--- config.mk ---
export PLATFORM = asap7
export DESIGN_NAME = multicycle_control
export DESIGN_NICKNAME = d
export VERILOG_FILES = /design/src/rtl/multicycle_control.sv
export SDC_FILE = /design/constraint.sdc
export NUM_CORES = 1
export LEC_CHECK = 0
export ABC_CLOCK_PERIOD_IN_PS = 670
export BUFFER_PORTS_ARGS = -buffer_cell BUFx2_ASAP7_75t_R
export CAP_MARGIN = 20
export CORE_MARGIN = 2
export CORE_UTILIZATION = 35
export CORNER = WC
export CTS_BUF_LIST = BUFx16f_ASAP7_75t_R
export DETAILED_ROUTE_END_ITERATION = 12
export MAX_ROUTING_LAYER = M5
export PLACE_DENSITY = 0.56
export SLEW_MARGIN = 20
export SYNTH_ARGS = -nofsm -noshare
export SYNTH_HDL_FRONTEND = slang
export SYNTH_SLANG_ARGS = --single-unit
--- constraint.sdc ---
# times in ps, capacitances in fF
create_clock -name clk -period 670 [get_ports clk]
set_input_delay 100.5 -clock clk [delete_from_list [all_inputs] [get_ports clk]]
set_output_delay 100.5 -clock clk [all_outputs]
set_load 10 [all_outputs]
--- src/rtl/multicycle_control.sv ---
// ---------------------------------------------------------------------------
// multicycle_control
//   Moore control sequencer for a multi-cycle MIPS datapath with a single
//   memory port, a shared ALU, the register file and the PC. Each instruction
//   steps through fetch / decode / execute / memory / write-back states.
//   Memory states wait on mem_ready. The block also counts retired
//   instructions and keeps a sticky flag for unsupported opcodes.
//
// Ports
//   clk, reset          rising-edge clock, async active-high reset
//   opcode[5:0]         instruct[31:26]; only looked at in DECODE
//   mem_ready           memory access completes this cycle
//   pc_write, pc_write_cond, i_or_d, mem_read, mem_write, ir_write,
//   mem_to_reg, reg_dest, reg_write, alu_src_a, alu_src_b[1:0],
//   alu_op[1:0], pc_source[1:0]   datapath controls
//   illegal_op          sticky, unsupported opcode seen in DECODE
//   retired[CNT_W-1:0]  completed instructions, wraps
//   state[STATE_W-1:0]  current state (debug)
// ---------------------------------------------------------------------------
module multicycle_control #(
    parameter int CNT_W   = 32,
    parameter int STATE_W = 4
) (
    input  logic               clk,
    input  logic               reset,
    input  logic [5:0]         opcode,
    input  logic               mem_ready,
    output logic               pc_write,
    output logic               pc_write_cond,
    output logic               i_or_d,
    output logic               mem_read,
    output logic               mem_write,
    output logic               ir_write,
    output logic               mem_to_reg,
    output logic               reg_dest,
    output logic               reg_write,
    output logic               alu_src_a,
    output logic [1:0]         alu_src_b,
    output logic [1:0]         alu_op,
    output logic [1:0]         pc_source,
    output logic               illegal_op,
    output logic [CNT_W-1:0]   retired,
    output logic [STATE_W-1:0] state
);

    typedef enum logic [3:0] {
        FETCH     = 4'd0,
        DECODE    = 4'd1,
        MEM_ADDR  = 4'd2,
        MEM_RD    = 4'd3,
        MEM_WB    = 4'd4,
        MEM_WR    = 4'd5,
        EXEC      = 4'd6,
        R_WB      = 4'd7,
        BRANCH    = 4'd8,
        JUMP      = 4'd9,
        ADDI_EXEC = 4'd10,
        ADDI_WB   = 4'd11
    } state_t;

    localparam logic [5:0] OP_R    = 6'b000000;
    localparam logic [5:0] OP_LW   = 6'b100011;
    localparam logic [5:0] OP_SW   = 6'b101011;
    localparam logic [5:0] OP_BEQ  = 6'b000100;
    localparam logic [5:0] OP_J    = 6'b000010;
    localparam logic [5:0] OP_ADDI = 6'b001000;

    state_t             state_q, state_d;
    logic               is_sw_q, is_sw_d;   // lw/sw choice latched in DECODE
    logic               illegal_q, illegal_d;
    logic [CNT_W-1:0]   retired_q, retired_d;

    always_comb begin
        state_d   = state_q;
        is_sw_d   = is_sw_q;
        illegal_d = illegal_q;
        retired_d = retired_q;
        case (state_q)
            FETCH:     if (mem_ready) state_d = DECODE;
            DECODE: begin
                is_sw_d = (opcode == OP_SW);
                case (opcode)
                    OP_LW, OP_SW: state_d = MEM_ADDR;
                    OP_R:         state_d = EXEC;
                    OP_BEQ:       state_d = BRANCH;
                    OP_J:         state_d = JUMP;
                    OP_ADDI:      state_d = ADDI_EXEC;
                    default: begin
                        state_d   = FETCH;
                        illegal_d = 1'b1;
                    end
                endcase
            end
            MEM_ADDR:  state_d = is_sw_q ? MEM_WR : MEM_RD;
            MEM_RD:    if (mem_ready) state_d = MEM_WB;
            MEM_WR: begin
                if (mem_ready) begin
                    state_d   = FETCH;
                    retired_d = retired_q + CNT_W'(1);
                end
            end
            EXEC:      state_d = R_WB;
            ADDI_EXEC: state_d = ADDI_WB;
            MEM_WB, R_WB, BRANCH, JUMP, ADDI_WB: begin
                state_d   = FETCH;
                retired_d = retired_q + CNT_W'(1);
            end
            default:   state_d = FETCH;
        endcase
    end

    always_ff @(posedge clk or posedge reset) begin
        if (reset) begin
            state_q   <= FETCH;
            is_sw_q   <= 1'b0;
            illegal_q <= 1'b0;
            retired_q <= '0;
        end else begin
            state_q   <= state_d;
            is_sw_q   <= is_sw_d;
            illegal_q <= illegal_d;
            retired_q <= retired_d;
        end
    end

    // Moore decode of the state register. Gated by reset so enables drop in
    // the same cycle reset rises, before the register has been cleared.
    always_comb begin
        pc_write      = 1'b0;
        pc_write_cond = 1'b0;
        i_or_d        = 1'b0;
        mem_read      = 1'b0;
        mem_write     = 1'b0;
        ir_write      = 1'b0;
        mem_to_reg    = 1'b0;
        reg_dest      = 1'b0;
        reg_write     = 1'b0;
        alu_src_a     = 1'b0;
        alu_src_b     = 2'b00;
        alu_op        = 2'b00;
        pc_source     = 2'b00;
        if (!reset) begin
            case (state_q)
                FETCH: begin
                    mem_read  = 1'b1;
                    alu_src_b = 2'b01;
                    // IR and PC load only on the cycle the fetch completes
                    ir_write  = mem_ready;
                    pc_write  = mem_ready;
                end
                DECODE:    alu_src_b = 2'b11;
                MEM_ADDR: begin
                    alu_src_a = 1'b1;
                    alu_src_b = 2'b10;
                end
                MEM_RD: begin
                    mem_read = 1'b1;
                    i_or_d   = 1'b1;
                end
                MEM_WB: begin
                    reg_write  = 1'b1;
                    mem_to_reg = 1'b1;
                end
                MEM_WR: begin
                    mem_write = 1'b1;
                    i_or_d    = 1'b1;
                end
                EXEC: begin
                    alu_src_a = 1'b1;
                    alu_op    = 2'b10;
                end
                R_WB: begin
                    reg_write = 1'b1;
                    reg_dest  = 1'b1;
                end
                BRANCH: begin
                    alu_src_a     = 1'b1;
                    alu_op        = 2'b01;
                    pc_write_cond = 1'b1;
                    pc_source     = 2'b01;
                end
                JUMP: begin
                    pc_write  = 1'b1;
                    pc_source = 2'b10;
                end
                ADDI_EXEC: begin
                    alu_src_a = 1'b1;
                    alu_src_b = 2'b10;
                end
                ADDI_WB:   reg_write = 1'b1;
                default: ;
            endcase
        end
    end

    assign illegal_op = illegal_q;
    assign retired    = retired_q;
    assign state      = STATE_W'(state_q);

endmodule

* Word-level counts from Yosys, hierarchy flattened
Cells that the tools add are included.
** Cells by class
- Add/sub/neg operators :: 1
- Equality and inequality tests :: 19
- Muxes and demuxes :: 34
- Bitwise gates (word level) :: 1
- Reductions and logical operators :: 14
** Operators with widths (count)
- case mux 32 bit (2 select lines) :: 1
- adder 32 x 1 -> 32 bit, second input constant :: 1
- 2-to-1 mux 32 bit :: 1
- case mux 4 bit (7 select lines) :: 1
- case mux 4 bit (5 select lines) :: 1
- 2-to-1 mux 1 bit :: 19
- == test 4 x 3 -> 1 bit, second input constant :: 4
- == test 4 bit, second input constant :: 4
- == test 6 bit, second input constant :: 2
- 2-to-1 mux 4 bit :: 3
- == test 4 x 2 -> 1 bit, second input constant :: 2
- case mux 2 bit (2 select lines) :: 2
- OR reduction 2 bit :: 4
- == test 6 x 2 -> 1 bit, second input constant :: 1
- == test 6 x 3 -> 1 bit, second input constant :: 1
- == test 6 x 4 -> 1 bit, second input constant :: 1
- logical NOT 6 bit :: 1
- 2-to-1 mux 2 bit :: 3
- inequality test 2 bit, second input constant :: 3
- case mux 2 bit (3 select lines) :: 1
- OR reduction 6 bit :: 1
- OR reduction 5 bit :: 1
- == test 4 x 1 -> 1 bit, second input constant :: 1
- logical NOT 4 bit :: 1
- 8 further kinds :: 9
** Storage, ports and cells
- Bits in registers :: 38
- Input bits :: 9
- Word-level logic and storage cells :: 73

* Logic depth before layout (Yosys ltp)
Gate-level depths: netlist of the first run.
- Word-level depth :: 4
- Gate-level depth with buffers :: 7
- Mapped depth without buffers :: 5

* Worst setup path before layout of the first run
OpenSTA, ideal clock, no wires.
- Kind :: in2out
- From :: in reset
- To :: out alu_op[0]
- Data arrival time :: 578.2 ps
- Setup slack :: -8.7 ps
- Cell stages on the path :: 4
- Path through :: INVx1 -> AND3x1 -> AND3x1 -> BUFx2
** Between the ends
- Longest elaborated chain between the ends :: 1
** RTL lines
- from (decl) :: RTL line 25 : input logic reset,
- 2-to-1 mux 2 bit :: RTL line 142 : if (!reset) begin
- to (decl) :: RTL line 39 : output logic [1:0] alu_op,
Every way passes these cells.

* Worst setup path in the final report of the first run
- From :: reg state_q[3] (netlist: state[3])
- To :: out mem_to_reg
** Between the ends
- Longest elaborated chain between the ends :: 3
** RTL lines
- from (decl) :: RTL line 68 : state_t state_q, state_d;
- from (signal assigned) :: RTL line 119 : state_q <= state_d;
- == test 4 x 3 -> 1 bit :: RTL line 143 : case (state_q)
- 2-to-1 mux 1 bit :: RTL line 143
- 2-to-1 mux 1 bit :: RTL line 142
- to (decl) :: RTL line 34 : output logic mem_to_reg,
Every way passes these cells.

==> results of run 1 <==
-- cell type report --
class,instances,share of cell area (%)
Timing Repair Buffer,66,10.36
Clock inverter,3,0.3455
Clock buffer,5,3.455
Tap cell,74,4.648
Tie cell,38,3.580
Inverter,47,4.617
Multi-Input combinational cell,174,41.96
Sequential cell,38,31.03
-- how the worst max path moves through the flow --
stage,from,endpoint,slack (ps)
floorplan,state[3]$_DFFE_PP0P_,alu_op[0],107
CTS,state[3]$_DFFE_PP0P_,reg_dest,124
finish,state[3]$_DFFE_PP0P_,mem_to_reg,125
detailed placement,state[0]$_DFFE_PP0P_,retired[8]$_DFFE_PP0P_,146
global placement,state[3]$_DFFE_PP0P_,retired[8]$_DFFE_PP0P_,156
global route,state[0]$_DFFE_PP0P_,reg_write,110
-- through the flow --
step / hold WS (ps) / power (mW) / std cells / setup slack [ps]
after global routing: 86.66 / 0.4910 / 445 / 109.8
after global placement: 82.19 / 0.4134 / 437 / 155.6
after floorplan: 77.57 / 0.3682 / 314 / 107.1
final: 81.34 / 0.4732 / 445 / 125.2
after detailed placement: 80.26 / 0.4138 / 437 / 146.4
after CTS: 82.66 / 0.4769 / 445 / 124.3
-- synthesized netlist by cell type, types with 2 or more instances --
cell         number
AO221x1           2
OR3x1            22
OR2x2             7
XNOR2x1          12
AND4x1            6
NAND2x1           4
AO21x1            5
AND5x1            3
AOI21x1           2
INVx2             2
OAI21x1           3
AND3x1           15
OR5x1            11
INVx1            44
XNOR2x2          19
OA21x2            3
BUFx6f            2
NOR2x1            8
XOR2x2            3
OR4x1            35
AND2x2            7
DFFASRHQNx1      38
OA211x2           4
BUFx2            13
-- cell usage in the layout (no fill, tap or decap), drive strengths merged, types with 5 or more instances in the layout --
master and n:
DFFASRHQN 38, TIEHI 38, OR5 11, BUF 71
AND3 15, XNOR2 31, AND4 6, AO21 5
AND2 8, NOR2 8, OR2 7, INV 50
OR3 22, OR4 35
-- registers in the layout, summed over array words and instances, names as in the netlist --
name / flops
illegal_op: 1
is_sw_q: 1
retired: 32
state: 4
-- logic make-up (layout without fill, tap and decap cells) --
kind of cell              after synthesis  count (layout)
and+or+nand+nor                       120             120
other                                   1              38
AOI/OAI and AO/OA                      20              20
xor gates and xnor gates               34              34
buffers and inverters                  64             121
DFF                                    38              38
-- power groups by stage --
stage | clock network (mW) | logic (mW) | registers (mW)
final | 0.0620 | 0.294 | 0.117
after global routing | 0.0649 | 0.306 | 0.120
after CTS | 0.0629 | 0.296 | 0.118
after detailed placement | 0 | 0.295 | 0.118
after global placement | 0 | 0.296 | 0.118
after floorplan | 0 | 0.262 | 0.107
-- critical path, cell delays in order, from the launching register on --
cell and delay [ps]:
DFFASRHQNx1 145, INVx2 54, OR3x1 66, INVx1 23, AND3x1 38, BUFx2 59
-- per-layer routing --
layer | share of wire (%) | vias up | GRT usage (%) | wire, um
M1 | - | 1088 | - | -
M2 | 40 | 1563 | 11.56 | 355
M5 | 4.1 | 0 | 1.870 | 37
M4 | 9.5 | 41 | 2.394 | 85
M7 | 0 | - | - | 0
M6 | 0 | 0 | - | 0
M3 | 47 | 172 | 9.917 | 418
==> flow_summary.toml, run 1 <==
[worst_setup_path]
end_kind = "output pin"
reg2reg_depth = 5
reg2reg_slack_ps = 139
reg2reg_from = "state[0]$_DFFE_PP0P_"
crit_path_max_fanout = 12
critPathArrivalTime_ps = 444
critical_path_class = "register to output pin"
r2r-end = "retired[8]$_DFFE_PP0P_"
start_kind = "register"
worstPathRequired_ps = 570

[pwr]
pwr-share-seq_pct = 24.8
power_frac_comb_pct = 62.1
power.density_mw_per_mm2 = 10190
ir_worst_vdd_uv = 3640
swShare_pct = 50.56
clkPwrFrac_pct = 13.1
internal_power_mw = 0.2335
switchingPower_mw = 0.2392
leakagePower_nw = 472.1

[sta]
finalSetupTns_ps = 0
max_slew.worst_pin.slew_ps = 172.7
hold_viol = 0
rsz0062_at_grt = "no"
drv_slew = 0
relSlewSlack_pct = 46.03
finalSetupViolCount = 0
min_period_over_period_pct = 81.32
fin_skew_ps = 3.587
layout_min_cycle_time_ps = 544.8
clock.fmax_mhz = 1835

[yosys]
async_flop_share_pct = 100.0
synth-xor-area-share_pct = 15.01
synth-seq-cells = 38
ys_types = 31
netlist_area_um2 = 37.50
synth_comb_area_leader = "simple AND/OR/NAND/NOR gates"
yosysTopAreaCell = "DFFASRHQNx1"
synthFlopType = "DFFASRHQNx1"
synth_fa_ha_area_share_pct = 0
ys_warn_count = 1
postSynthCellCount = 277
synth_compound_area_share_pct = 5.910
ys_seq_area_share_pct = 38.41
synth-simple-area-share_pct = 31.03
yosys-top-cells-area = "DFFASRHQNx1 (38%), OR4x1 (9.5%), XNOR2x2 (8.1%)"
syn_avg_cell_area_um2 = 0.1354
synth.top_cell.area_share_pct = 38.41

[hold_path]
hold_end = "illegal_op$_DFFE_PP0P_"
holdPathStages = 1
hold_class = "register to register"
min-delay-start = "illegal_op$_DFFE_PP0P_"

[drt]
num_vias = 2864
dr.pass1.iters = 4
vias_per_cell = 6.436
wl_per_cell_um = 2.013
routed_wl_um = 896
first_iter_violations = 109
final_antenna_net_count = 0
drc = 0

[cells_and_area]
multiInputGateArea_um2 = 19.48
drive_gt1_share_pct = 32.61
filler_cell_count = 579
final_core_util_pct = 45.29
antenna_cells = 0
final_cell_area_um2 = 46.42
seq_area_um2 = 14.41
syn2layout_area_growth_pct = 23.79
fin_nets = 379

[global_route]
track_usage_pct = 6.837
grt_pass1_wl_mm = 1.423
grt_pass1_vias = 2607
grt_overflow = 0
grt_max_degree = 27

[clock_network]
cts_buffer_depth = 2
cts_tree = "done"
clk_pin_slew_ps = 14
htree_levels = 2
hold_buffers = 0
numCtsBuffers = 5
cts_setup_buffers = 0
insertion_delay_ps = 56
post_cts_resized = 0
clock_sinks = 38
root_buffer = "BUFx16f"

[flow_run]
max_cap_violations = 0

[die]
die_w_um = 14.35
std_cell_rows = 37
io_pins = 62
die_y_um = 14.35
fp.coreArea_um2 = 102.5
dieArea_um2 = 205.9
initial_utilization_pct = 36.59

[placed_design]
place.gp.congestion = 0.6227
post_dp_cell_area_um2 = 44.66
hpwl_um = 700.8
portBuffers = 61

[status]
outcome = "complete, no violations"
(Power assumes the default switching activity.)
==> run 2: changes to the inputs <==
--- a/config.mk
+++ b/config.mk
@@ -5,7 +5,7 @@
 export SDC_FILE = /design/constraint.sdc
 export NUM_CORES = 1
 export LEC_CHECK = 0
-export ABC_CLOCK_PERIOD_IN_PS = 670
+export ABC_CLOCK_PERIOD_IN_PS = 457
 export BUFFER_PORTS_ARGS = -buffer_cell BUFx2_ASAP7_75t_R
 export CAP_MARGIN = 20
 export CORE_MARGIN = 2
@@ -14,7 +14,7 @@
 export CTS_BUF_LIST = BUFx16f_ASAP7_75t_R
 export DETAILED_ROUTE_END_ITERATION = 12
 export MAX_ROUTING_LAYER = M5
-export PLACE_DENSITY = 0.56
+export PLACE_DENSITY = 0.58
 export SLEW_MARGIN = 20
 export SYNTH_ARGS = -nofsm -noshare
 export SYNTH_HDL_FRONTEND = slang
==> constraint.sdc (replaced) <==
# times in ps, capacitances in fF
create_clock -name clk -period 457 [get_ports clk]
set_input_delay 68.55 -clock clk [delete_from_list [all_inputs] [get_ports clk]]
set_output_delay 68.55 -clock clk [all_outputs]
set_load 10 [all_outputs]
==> run 2 against run 1 <==
Against the previous run:
- sequential power increased by 32%
- critical path depth increased by 2
- critical path type is now register to register
- largest power group unchanged
- combinational power increased by 66%
- via count increased by 5.6%
- clock-buffer cell count unchanged
==> flow_summary.toml, run 2 (same netlist as run 1, synthesis figures left out) <==
[cells_and_area]
final_cell_mix = "BUFx2 (86), INVx1 (43), DFFASRHQNx1 (38), TIEHIx1 (38), OR4x1 (35)"
final_core_util_pct = 48.72
largest_reg_flops = 32
antenna_cells = 0
layout_commonest_cell = "BUFx2"
syn2layout_area_growth_pct = 33.16
drive_gt1_share_pct = 39.16
fin_nets = 414

[worst_setup_path]
r2r-end = "retired[8]$_DFFE_PP0P_"
end_kind = "register"
cp_slowest_cell = "DFFASRHQNx1"
reg2reg_depth = 7
worst-path-buf-inv = 3
cp_top_family = "simple AND/OR/NAND/NOR gates"
critical_path_class = "register to register"
start_kind = "register"
reg2reg_from = "state[1]$_DFFE_PP0P_"
crit_path_max_fanout = 15
slowest_delay_ps = 94
crit_top_cell = "OR5x1"
reg2reg_slack_ps = 7
path_cells = "BUFx3 -> INVx4 -> AND2x4 -> OR5x1 -> BUFx6f -> OR5x1 -> XNOR2x2"
critPathArrivalTime_ps = 473
worstPathRequired_ps = 480

[sta]
fin_skew_ps = 2.790
drv_slew = 0
relSlewSlack_pct = 57.57
min_period_over_period_pct = 98.48
hold_viol = 0
setup_ws_ps = 6.969
max_slew.worst_pin.slew_ps = 135.8
rsz0062_at_grt = "yes"
fin_hold_ws_ps = 70.30
layout_min_cycle_time_ps = 450.0
finalSetupViolCount = 0
clock.fmax_mhz = 2222

[die]
die_y_um = 14.35
die_w_um = 14.35
std_cell_rows = 37
io_pins = 62
initial_utilization_pct = 36.59
fp.coreArea_um2 = 102.5
dieArea_um2 = 205.9

[drt]
drc = 0
routed_wl_um = 907
dr.pass1.iters = 4
num_vias = 3023
first_iter_violations = 120
wl_per_cell_um = 1.890
final_antenna_net_count = 0
vias_per_cell = 6.298

[placed_design]
post-place-ws_ps = 16.28
portBuffers = 61
place.gp.congestion = 0.6236
hpwl_um = 714.6

[hold_path]
hold_class = "input port to register"
hold_end = "state[2]$_DFFE_PP0P_"
holdPathStages = 3
min-delay-start = "opcode[1]"

[global_route]
grt_pass1_wl_mm = 1.419
grt_pass1_vias = 2772
grt_overflow = 0
grt_max_degree = 21
track_usage_pct = 6.755

[clock_network]
insertion_delay_ps = 55
hold_buffers = 0
htree_levels = 2
cts_tree = "done"
clock_sinks = 38
numCtsBuffers = 5
root_buffer = "BUFx16f"
cts_buffer_depth = 2
clk_pin_slew_ps = 15

[flow_run]
max_cap_violations = 0

[status]
outcome = "complete, no violations"

[pwr]
leakagePower_nw = 549.2
ir_worst_vdd_uv = 5088
power.density_mw_per_mm2 = 14690
==> run 2: changes by cell type in the layout (fill, tap and decap cells not counted), moves of 5 or more <==
cell / change
BUFx2: +20
BUFx3: +5
BUFx4f: +5
BUFx6f: +5
==> run 2: power breakdown <==
group          internal, mW  switching [mW]
clock                0.0602          0.0317
combinational         0.184           0.303
sequential            0.128          0.0265
==> run 2: layer usage <==
layer  wire length (um)  GRT usage (%)  part of all wire, %  vias to the layer above
M2                  359          11.56                   40                     1638
M6                    0              -                    0                        0
M5                   33          1.677                  3.6                        0
M7                    0              -                    0                        -
M4                   89          2.130                  9.8                       43
M1                    -              -                    -                     1158
M3                  424          9.989                   47                      184
==> run 2: how the worst max path moves through the flow <==
stage,end,cells after the start,slack [ps],from
global route,retired[15]$_DFFE_PP0P_,7,-2,state[1]$_DFFE_PP0P_
detailed placement,reg_write,5,16,state[1]$_DFFE_PP0P_
floorplan,alu_op[0],5,-7,state[3]$_DFFE_PP0P_
CTS,mem_to_reg,6,0.5,state[3]$_DFFE_PP0P_
global placement,reg_write,5,20,state[1]$_DFFE_PP0P_
finish,retired[8]$_DFFE_PP0P_,7,7,state[1]$_DFFE_PP0P_
==> run 2: worst reg2reg max path: stages (launching register included) <==
cell         delay [ps]
DFFASRHQNx1          94
BUFx3                39
INVx4                13
AND2x4               32
OR5x1                76
BUFx6f               40
OR5x1                79
XNOR2x2              47
==> run 2: per-stage QoR <==
step                      power, mW  TNS [ps]  cells  area (um^2)
after floorplan              0.5408    -13.21    314        39.45
after global placement       0.6325         0    464        47.04
after detailed placement     0.6336         0    464        47.04
after CTS                    0.7300         0    474        49.09
after global routing         0.7582    -3.391    480        49.94
final                        0.7336         0    480        49.94
==> run 2: final cells by class <==
cell class                      count  area, um^2
Multi-Input combinational cell    174       19.76
Fill cell                         568       52.56
Tie cell                           38       1.662
Tap cell                           74       2.158
Sequential cell                    38       14.41
Timing Repair Buffer              101       8.019
Clock buffer                        5       1.604
Inverter                           47       2.158
Clock inverter                      3      0.1750
==> run 2: what timing repair did <==
action                                  4_1_cts  5_1_grt
setup buffers                                 2        6
pin swaps                                     0        1
endpoints found under the setup margin       12       11
gates resized for setup                       7       13
